===== config.mk =====
export PLATFORM = ihp-sg13g2
export DESIGN_NAME = wb_regfile
export DESIGN_NICKNAME = d
export VERILOG_FILES = /design/src/rtl/wb_regfile.sv
export SDC_FILE = /design/constraint.sdc
export NUM_CORES = 2
export LEC_CHECK = 0
export ABC_AREA = 1
export BUFFER_PORTS_ARGS = -buffer_cell sg13g2_buf_2
export CORE_ASPECT_RATIO = 0.8
export CORE_MARGIN = 24
export CORE_UTILIZATION = 35
export DETAILED_ROUTE_END_ITERATION = 10
export PLACE_DENSITY_LB_ADDON = 0.2
export SYNTH_ARGS = -nofsm -noshare
export SYNTH_HDL_FRONTEND = slang
export SYNTH_SLANG_ARGS = --single-unit

===== constraint.sdc =====
create_clock -name clk -period 34.8 [get_ports clk]
set_input_delay 1.74 -clock clk [delete_from_list [all_inputs] [get_ports clk]]
set_output_delay 1.74 -clock clk [all_outputs]
set_load 0.05 [all_outputs]

===== src/rtl/wb_regfile.sv =====
// Purpose: 32 x 32-bit general register file; WB write port, two ID read ports with WB->ID bypass, debug read port.
// Latency: reads are combinational (zero cycles); a write commits at the rising clk edge.
// Backpressure: none; one write-back beat is accepted every cycle.
module wb_regfile #(
  parameter int WIDTH      = 32,
  parameter int DEPTH_LOG2 = 5
) (
  input  logic                  clk,
  input  logic                  clr,
  input  logic                  we,
  input  logic [DEPTH_LOG2-1:0] wn,
  input  logic [WIDTH-1:0]      d,
  input  logic [DEPTH_LOG2-1:0] rna,
  input  logic [DEPTH_LOG2-1:0] rnb,
  output logic [WIDTH-1:0]      qa,
  output logic [WIDTH-1:0]      qb,
  input  logic [DEPTH_LOG2-1:0] dbg_rn,
  output logic [WIDTH-1:0]      dbg_q,
  output logic [15:0]           wr_cnt
);

  localparam int NREG = 1 << DEPTH_LOG2;

  // Entry 0 is reset with the rest and never written, so it stays a constant zero.
  logic [WIDTH-1:0] regs_q [NREG];
  logic [15:0]      wr_cnt_q;
  logic [15:0]      wr_cnt_d;
  logic             commit;

  // A write to register 0 is architecturally a no-op, so it neither stores nor counts.
  assign commit = we && (wn != '0);

  // Committed-write counter; wraps naturally at 16 bits.
  always_comb begin
    wr_cnt_d = wr_cnt_q;
    if (commit) begin
      wr_cnt_d = wr_cnt_q + 16'd1;
    end
  end

  // Register array and counter; clr clears everything without waiting for clk.
  always_ff @(posedge clk or posedge clr) begin
    if (clr) begin
      for (int i = 0; i < NREG; i++) begin
        regs_q[i] <= '0;
      end
      wr_cnt_q <= '0;
    end else begin
      if (commit) begin
        regs_q[wn] <= d;
      end
      wr_cnt_q <= wr_cnt_d;
    end
  end

  // Port A: zero for r0 or during clr, else the in-flight WB data on a match, else stored value.
  always_comb begin
    qa = '0;
    if (!clr && (rna != '0)) begin
      qa = (commit && (wn == rna)) ? d : regs_q[rna];
    end
  end

  // Port B: same selection as port A, driven by rnb.
  always_comb begin
    qb = '0;
    if (!clr && (rnb != '0)) begin
      qb = (commit && (wn == rnb)) ? d : regs_q[rnb];
    end
  end

  // Debug port shows committed contents only, never the bypass value.
  always_comb begin
    dbg_q = '0;
    if (!clr && (dbg_rn != '0)) begin
      dbg_q = regs_q[dbg_rn];
    end
  end

  assign wr_cnt = wr_cnt_q;

endmodule


===== ihp-sg13g2_excerpts/config.mk =====
# Excerpt of ihp-sg13g2/config.mk
# A value set with ?= is a default, which the design's own settings replace.
export DONT_USE_CELLS += \
sg13g2_lgcp_1 \
sg13g2_sighold \
sg13g2_slgcp_1 \
sg13g2_dfrbp_2
export MIN_ROUTING_LAYER    ?= Metal2
export MAX_ROUTING_LAYER    ?= Metal5

===== ihp-sg13g2_excerpts/tech.lef =====
# Excerpt of ihp-sg13g2/lef/sg13g2_tech.lef
LAYER Metal2
  TYPE ROUTING ;
  DIRECTION VERTICAL ;
  PITCH 0.48 ;
  WIDTH 0.20 ;
END Metal2
LAYER Metal3
  TYPE ROUTING ;
  DIRECTION HORIZONTAL ;
  PITCH 0.42 ;
  WIDTH 0.20 ;
END Metal3
LAYER Metal4
  TYPE ROUTING ;
  DIRECTION VERTICAL ;
  PITCH 0.48 ;
  WIDTH 0.20 ;
END Metal4
LAYER Metal5
  TYPE ROUTING ;
  DIRECTION HORIZONTAL ;
  PITCH 0.42 ;
  WIDTH 0.20 ;
END Metal5
# Excerpt of ihp-sg13g2/lef/sg13g2_stdcell.lef
SITE CoreSite
  CLASS CORE ;
  SIZE 0.48 BY 3.78 ;
END CoreSite

===== ihp-sg13g2_excerpts/setRC.tcl =====
# Excerpt of ihp-sg13g2/setRC.tcl
# Resistance in kohm and capacitance in pF, per um of wire. Final timing uses extracted values instead.
set_layer_rc -layer Metal2 -resistance 2.53519E-03 -capacitance 1.69121E-04
set_layer_rc -layer Metal3 -resistance 1.54329E-03 -capacitance 1.82832E-04
set_layer_rc -layer Metal4 -resistance 6.31424E-04 -capacitance 1.66454E-04
set_layer_rc -layer Metal5 -resistance 6.84051E-04 -capacitance 8.57431E-05
set_wire_rc -signal -resistance 2.07259E-03 -capacitance 1.73072E-04
set_wire_rc -clock -resistance 2.48603E-03 -capacitance 1.44812E-04

===== ihp-sg13g2_excerpts/cells.lib =====
/* Excerpt of the cell library that the flow read, with its values unchanged. Cells: for some kinds
   of gate, the type with the most total area after synthesis. It also covers part of the worst
   setup path after synthesis. Some of that path's arcs have their delay table, with only the index
   points near the path's slews and loads. Where several tables fit an arc's edges, the slowest sets
   its delay; tables that set no delay on this path are left out. Everything else is left out. */
/* ihp-sg13g2/lib/sg13g2_stdcell_typ_1p20V_25C.lib */
library (sg13g2_stdcell_typ_1p20V_25C) {
  delay_model : table_lookup;
  capacitive_load_unit (1,pf);
  leakage_power_unit : "1pW";
  time_unit : "1ns";
  voltage_unit : "1V";
  input_threshold_pct_fall : 50;
  input_threshold_pct_rise : 50;
  nom_temperature : 25;
  nom_voltage : 1.2;
  output_threshold_pct_fall : 50;
  output_threshold_pct_rise : 50;
  slew_lower_threshold_pct_fall : 20;
  slew_lower_threshold_pct_rise : 20;
  slew_upper_threshold_pct_fall : 80;
  slew_upper_threshold_pct_rise : 80;
  operating_conditions (sg13g2_stdcell_typ_1p20V_25C) {
    process : 1;
    temperature : 25;
    voltage : 1.2;
  }
  lu_table_template (TIMING_DELAY_7x7ds1) {
    variable_1 : input_net_transition;
    variable_2 : total_output_net_capacitance;
  }
  cell (sg13g2_a21oi_1) {
    area : 9.072;
    cell_leakage_power : 114.477;
    pin (Y) {
      direction : "output";
      function : "!((A1*A2)+B1)";
    }
    pin (A1) {
      direction : "input";
      capacitance : 0.00301392;
    }
    pin (A2) {
      direction : "input";
      capacitance : 0.00304949;
    }
    pin (B1) {
      direction : "input";
      capacitance : 0.00287829;
    }
  }
  cell (sg13g2_a221oi_1) {
    area : 14.5152;
    pin (Y) {
      direction : "output";
      function : "!((A1*A2)+(B1*B2)+C1)";
      timing () {
        related_pin : "A1";
        timing_sense : negative_unate;
        timing_type : combinational;
        when : "(A2 * !B1 * !B2 * !C1)";
        cell_fall (TIMING_DELAY_7x7ds1) {
          index_1 ("0.0966, 0.174");
          index_2 ("0.001, 0.0234");
          values ( \
            "0.0874307, 0.193523", \
            "0.111719, 0.232021" \
          );
        }
      }
      timing () {
        related_pin : "B1";
        timing_sense : negative_unate;
        timing_type : combinational;
        when : "(A1 * !A2 * B2 * !C1)";
        cell_rise (TIMING_DELAY_7x7ds1) {
          index_1 ("0.0186, 0.0966, 0.174");
          index_2 ("0.001, 0.0234, 0.039");
          values ( \
            "0.0954356, 0.296232, 0.433787", \
            "0.122105, 0.32595, 0.464102", \
            "0.141586, 0.351917, 0.490416" \
          );
        }
      }
    }
    pin (A1) {
      direction : "input";
      capacitance : 0.00296655;
    }
    pin (A2) {
      direction : "input";
      capacitance : 0.00300247;
    }
    pin (B1) {
      direction : "input";
      capacitance : 0.00292453;
    }
    pin (B2) {
      direction : "input";
      capacitance : 0.00302059;
    }
    pin (C1) {
      direction : "input";
      capacitance : 0.0028559;
    }
  }
  cell (sg13g2_buf_4) {
    area : 14.5152;
    pin (X) {
      direction : "output";
      function : "A";
      timing () {
        related_pin : "A";
        timing_sense : positive_unate;
        timing_type : combinational;
        cell_rise (TIMING_DELAY_7x7ds1) {
          index_1 ("0.0186, 0.0966, 0.174");
          index_2 ("0.001, 0.0936");
          values ( \
            "0.0708627, 0.146472", \
            "0.112562, 0.189354", \
            "0.142069, 0.221334" \
          );
        }
        cell_fall (TIMING_DELAY_7x7ds1) {
          index_1 ("0.0186, 0.0966");
          index_2 ("0.001, 0.0936");
          values ( \
            "0.0624446, 0.126646", \
            "0.0998451, 0.165055" \
          );
        }
      }
    }
    pin (A) {
      direction : "input";
      capacitance : 0.00370215;
    }
  }
  cell (sg13g2_dfrbpq_1) {
    area : 48.9888;
    cell_leakage_power : 510.516;
    pin (Q) {
      direction : "output";
      function : "IQ";
    }
    pin (CLK) {
      direction : "input";
      capacitance : 0.00276968;
    }
    pin (D) {
      direction : "input";
      capacitance : 0.00141962;
    }
    pin (RESET_B) {
      direction : "input";
      capacitance : 0.00508666;
    }
    ff (IQ,IQN) {
      clear : "RESET_B'";
      clocked_on : "CLK";
      next_state : "D";
    }
  }
  cell (sg13g2_inv_1) {
    area : 5.4432;
    pin (Y) {
      direction : "output";
      function : "!(A)";
      timing () {
        related_pin : "A";
        timing_sense : negative_unate;
        timing_type : combinational;
        cell_rise (TIMING_DELAY_7x7ds1) {
          index_1 ("0.0186, 0.0966");
          index_2 ("0.001, 0.0234, 0.039");
          values ( \
            "0.0205647, 0.0848969, 0.128137", \
            "0.0398334, 0.127379, 0.172342" \
          );
        }
      }
    }
    pin (A) {
      direction : "input";
      capacitance : 0.00286745;
    }
  }
  cell (sg13g2_nor2_1) {
    area : 7.2576;
    pin (Y) {
      direction : "output";
      function : "!(A+B)";
      timing () {
        related_pin : "B";
        timing_sense : negative_unate;
        timing_type : combinational;
        cell_fall (TIMING_DELAY_7x7ds1) {
          index_1 ("0.0186, 0.0966");
          index_2 ("0.001, 0.0234");
          values ( \
            "0.0219387, 0.0737406", \
            "0.0431965, 0.119781" \
          );
        }
      }
    }
    pin (A) {
      direction : "input";
      capacitance : 0.00304068;
    }
    pin (B) {
      direction : "input";
      capacitance : 0.00291906;
    }
  }
  cell (sg13g2_nor3_1) {
    area : 9.072;
    pin (Y) {
      direction : "output";
      function : "!(A+B+C)";
      timing () {
        related_pin : "A";
        timing_sense : negative_unate;
        timing_type : combinational;
        cell_rise (TIMING_DELAY_7x7ds1) {
          index_1 ("0.0186, 0.0966");
          index_2 ("0.039, 0.0648, 0.108");
          values ( \
            "0.412142, 0.637529, 1.01487", \
            "0.439952, 0.666129, 1.04405" \
          );
        }
      }
    }
    pin (A) {
      direction : "input";
      capacitance : 0.00301098;
    }
    pin (B) {
      direction : "input";
      capacitance : 0.00302226;
    }
    pin (C) {
      direction : "input";
      capacitance : 0.00289876;
    }
  }
  cell (sg13g2_o21ai_1) {
    area : 9.072;
    cell_leakage_power : 126.64;
    pin (Y) {
      direction : "output";
      function : "!((A1+A2)*B1)";
    }
    pin (A1) {
      direction : "input";
      capacitance : 0.00337155;
    }
    pin (A2) {
      direction : "input";
      capacitance : 0.0033406;
    }
    pin (B1) {
      direction : "input";
      capacitance : 0.00320963;
    }
  }
}

### Use of the excerpt's cells after synthesis

Instances and area:

| cell type | number | total area (µm²) |
|---|---|---|
| dfrbpq_1 | 1,008 | 49,380.7 |
| o21ai_1 | 2,246 | 20,375.7 |
| a21oi_1 | 1,418 | 12,864.1 |
| inv_1 | 682 | 3,712.3 |
| nor2_1 | 273 | 1,981.3 |
| a221oi_1 | 88 | 1,277.3 |
| buf_4 | 73 | 1,059.6 |
| nor3_1 | 109 | 988.8 |
| types not in the excerpt (22) | 3,690 | 30,238.8 |
| all cells | 9,587 | 121,878.7 |

### Slew, load and delay along the worst setup path after synthesis

OpenSTA, ideal clock, no wires.

| launch | value |
|---|---|
| path kind | input-to-output |
| input arrival | 1.7400 ns |

Arcs:

| cell type | pins | transitions | input slew (ns) | output load (pF) | arc delay (ns) | arrival at the output (ns) |
|---|---|---|---|---|---|---|
| buf_4 | A to X | fall to fall | 0.0000 | 0.0160 | 0.0639 | 1.8039 |
| inv_1 | A to Y | fall to rise | 0.0267 | 0.0039 | 0.0311 | 1.8349 |
| buf_4 | A to X | rise to rise | 0.0255 | 0.0190 | 0.0893 | 1.9242 |
| nor2_1 | B to Y | rise to fall | 0.0365 | 0.0026 | 0.0308 | 1.9550 |
| buf_2 | A to X | fall to fall | 0.0229 | 0.0118 | 0.0775 | 2.0326 |
| buf_4 | A to X | fall to fall | 0.0315 | 0.0306 | 0.0892 | 2.1218 |
| buf_4 | A to X | fall to fall | 0.0382 | 0.0290 | 0.0913 | 2.2131 |
| buf_2 | A to X | fall to fall | 0.0373 | 0.0294 | 0.1081 | 2.3212 |
| a221oi_1 | B1 to Y | fall to rise | 0.0572 | 0.0029 | 0.1262 | 2.4474 |
| a221oi_1 | A1 to Y | rise to fall | 0.1070 | 0.0030 | 0.1006 | 2.5480 |
| nor3_1 | A to Y | fall to rise | 0.0797 | 0.0500 | 0.5303 | 3.0782 |

| at the end point | value |
|---|---|
| arrival time | 3.0782 ns |
| data required time | 33.0600 ns |
| path slack | 29.9818 ns |

==> results.cfg <==
[clock_network]
cts_hold_buf = 0
cts_setup_buffers = 0
clockBufferDepth = 4
cts.sinks = 1008
numCtsBuffers = 175
clkTransAtPathRegs_ns = 0.02
cts_tree = built
root_buffer = buf_16
clock_latency_ns = 0.44
ctsResizeCount = 0
htreeDepth = 5

[final_layout]
regArea_um2 = 49400
final_layout_size_suffix_gt1_frac = 0.0354
multiInputGateArea_um2 = 57800
fin_nets = 10100
nFillCells = 22500
area_growth_pct = 7.29

[worst_setup_path]
r2r_cells = 8
crit_path_start_kind = input pin
worst_path_max_delay_cell = nor2_1
r2r_setup_slack_ns = 33.37
crit_arrival_ns = 5.19
path_buf_inv = 5
required_ns = 33.06
end_kind = primary output
path_cells = buf_2 -> nor2_1 -> inv_1 -> nor3_1 -> nor2_1 -> inv_2 -> buf_1 -> a21oi_1 -> buf_2
path_depth = 9
crit_type = input pin to primary output
critPathMaxFanout = 8
cp_top_family = buffers and inverters
cpPeakStageDelay_ns = 0.96

[logic_synthesis]
synth_cell_type_count = 30
syn-num-nets = 9642
yosysWarnings = 1
yosys_register_bits = 1008
synth_area_um2 = 122000
syn_avg_cell_area_um2 = 12.7
synthCells = 9587
synth.yosys.seq_area_share = 0.405

[sta]
drv_fanout = 1
finalCriticalPeriod_ns = 6.93
hold_viol = 0
final_max_slew_viol_count = 0
holdWs_ns = 0.288
timing.final.crit_share = 0.199
finalSetupTns_ns = 0
skew_ns = 0.00407
relSlewSlack = 0.522
rsz0062_at_grt = false
fmax_mhz = 144
setup_viol = 0
worst_pin_slew_ns = 1.20

[global_routing]
grtUsageTotal = 0.148
grt_overflow = 0
grt_max_degree = 17
grt_pass1_wl_um = 656000
grt_pass1_vias = 70400
grt_antenna_before_repair = 3

[routing]
wl_per_cell_um = 48.6
metal4WireLength_um = 50100
postRouteAntennaNets = 0
metal3_length_um = 237000
drc = 0
drt_iter0_drc = 8504
first_pass_iters = 5
via_per_inst = 7.71
drt_wl_total_um = 488000
wl_metal2_um = 195000
vias = 77400

[pwr]
switching_share = 0.252
pwr-share-clk = 0.314
pwr_density_cell_nw_per_um2 = 28.4
internal-power_mw = 2.76
combPwrFrac = 0.150
power.switching_uw = 936
vdd_ir_drop_max_mv = 0.892
leakagePower_nw = 13900
p_seq_frac = 0.536

[floorplanning]
core_um2 = 344000
ios = 167
die_w_um = 708
std_cell_rows = 138
die_area_um2 = 408000
start_util = 0.354
taps = 0
chipHeight_um = 576

[flow_run]
cap_violations = 0

[outcome]
violations = fanout limit
status = complete, but fails checks

[hold_path]
hold_class = flop to flop
min_path_cells = 2

[placed_design]
io_buffer_count = 166
gp_congestion = 0.573
hpwl_um = 378000
[path summary, 6_finish.rpt]
| kind | to | startpoint |
|---|---|---|
| min in group asynchronous | regs_q[302] | clr |
| max in group asynchronous | regs_q[420] | clr |
| setup reg to reg | wr_cnt[14] | wr_cnt[0] |
| setup / recovery | dbg_q[5] | dbg_rn[4] |
| hold / removal | regs_q[243] | regs_q[243] |
| hold reg to reg | regs_q[243] | regs_q[243] |
[flip-flops by register name, summed over array words and instances, names as in the netlist]
name    flops
regs_q    992
wr_cnt     16
[cell type report]
class	instances	share of cell area
multi-input combinational	6585	0.442
antenna	1	0.0000416
timing repair buffer	1585	0.0903
sequential	1008	0.378
inverter	689	0.0288
clock buffer	177	0.0614
[power groups by stage]
| stage | clock network [mW] | logic [mW] | registers [mW] |
|---|---|---|---|
| after floorplan | 0 | 0.411 | 2.03 |
| after global placement | 0 | 0.528 | 1.99 |
| after detailed placement | 0 | 0.535 | 1.99 |
| after CTS | 1.14 | 0.537 | 1.98 |
| after global routing | 1.19 | 0.603 | 2.00 |
| final | 1.16 | 0.555 | 1.99 |
[synthesized netlist by cell type (all sizes together)]
cell type / instances / area (um^2)
a21o: 38 / 483
mux2: 4 / 72.6
a22oi: 193 / 2090
xor2: 6 / 87.1
nand2b: 138 / 1250
nand2: 1582 / 11500
nand4: 38 / 414
a221oi: 88 / 1280
nor2: 275 / 2000
nand3b: 35 / 445
a21oi: 1418 / 12900
xnor2: 16 / 232
nand3: 323 / 2930
and2: 19 / 172
or2: 8 / 72.6
nor3: 111 / 1020
nor2b: 23 / 209
o21ai: 2246 / 20400
buf: 1305 / 11000
and3: 12 / 152
dfrbpq: 1008 / 49400
nor4: 12 / 131
inv: 689 / 3760
[per-stage QoR]
| stage | power (mW) | cell area, um^2 | setup slack (ns) | std cells | utilization |
|---|---|---|---|---|---|
| 5_1_grt | 3.79 | 131000 | 27.71 | 10000 | 0.380 |
| 3_5_place_dp | 2.53 | 123000 | 27.94 | 9867 | 0.357 |
| 4_1_cts | 3.66 | 131000 | 27.94 | 10000 | 0.380 |
| 3_3_place_gp | 2.52 | 123000 | 27.91 | 9867 | 0.357 |
| 2_1_floorplan | 2.44 | 122000 | 15.98 | 9587 | - |
| 6_report | 3.71 | 131000 | 27.87 | 10000 | 0.380 |
[kinds of logic (layout without fill, tap and decap cells)]
| logic type | count (synthesis) | in the layout | share of synthesized area |
|---|---|---|---|
| mux | 4 | 4 | 0.000595 |
| buf+inv | 1994 | 2451 | 0.121 |
| other cells | 0 | 1 | 0 |
| simple gates | 2576 | 2576 | 0.166 |
| compound gates | 3983 | 3983 | 0.304 |
| xor+xnor | 22 | 22 | 0.00262 |
| flops | 1008 | 1008 | 0.405 |
[metal layers]
| metal | global-route usage | vias up | share of wire |
|---|---|---|---|
| Metal4 | 0.0188 | 392 | 0.10 |
| Metal3 | 0.263 | 5480 | 0.49 |
| Metal5 | 0.00398 | - | 0.012 |
| Metal1 | - | 33900 | - |
| Metal2 | 0.311 | 37600 | 0.40 |
[cells in the final DEF, fill, tap and decap left out]
| master | n |
|---|---|
| xnor2_1 | 16 |
| buf_1 | 1419 |
| xor2_1 | 6 |
| nor2_2 | 2 |
| a21o_1 | 38 |
| o21ai_1 | 2246 |
| nand2_2 | 2 |
| nand3b_1 | 35 |
| nand2_1 | 1580 |
| inv_2 | 7 |
| nand4_1 | 38 |
| mux2_1 | 4 |
| or2_1 | 8 |
| buf_16 | 177 |
| dfrbpq_1 | 1008 |
| a22oi_1 | 193 |
| antennanp | 1 |
| a21oi_1 | 1418 |
| nand3_1 | 323 |
| nor4_1 | 12 |
| nor3_2 | 2 |
| a221oi_1 | 88 |
| nor2b_1 | 23 |
| nor2_1 | 273 |
| nor3_1 | 109 |
| buf_2 | 166 |
| and2_1 | 19 |
| and3_1 | 12 |
| inv_1 | 682 |
| nand2b_1 | 138 |
[worst register-to-register path: cells and delay by family (launching register included)]
family / cells / stage delay [ns]
DFF: 1 / 0.22
and+or+nand+nor: 8 / 1.09
No activity file was read; power rests on OpenSTA's default activity.
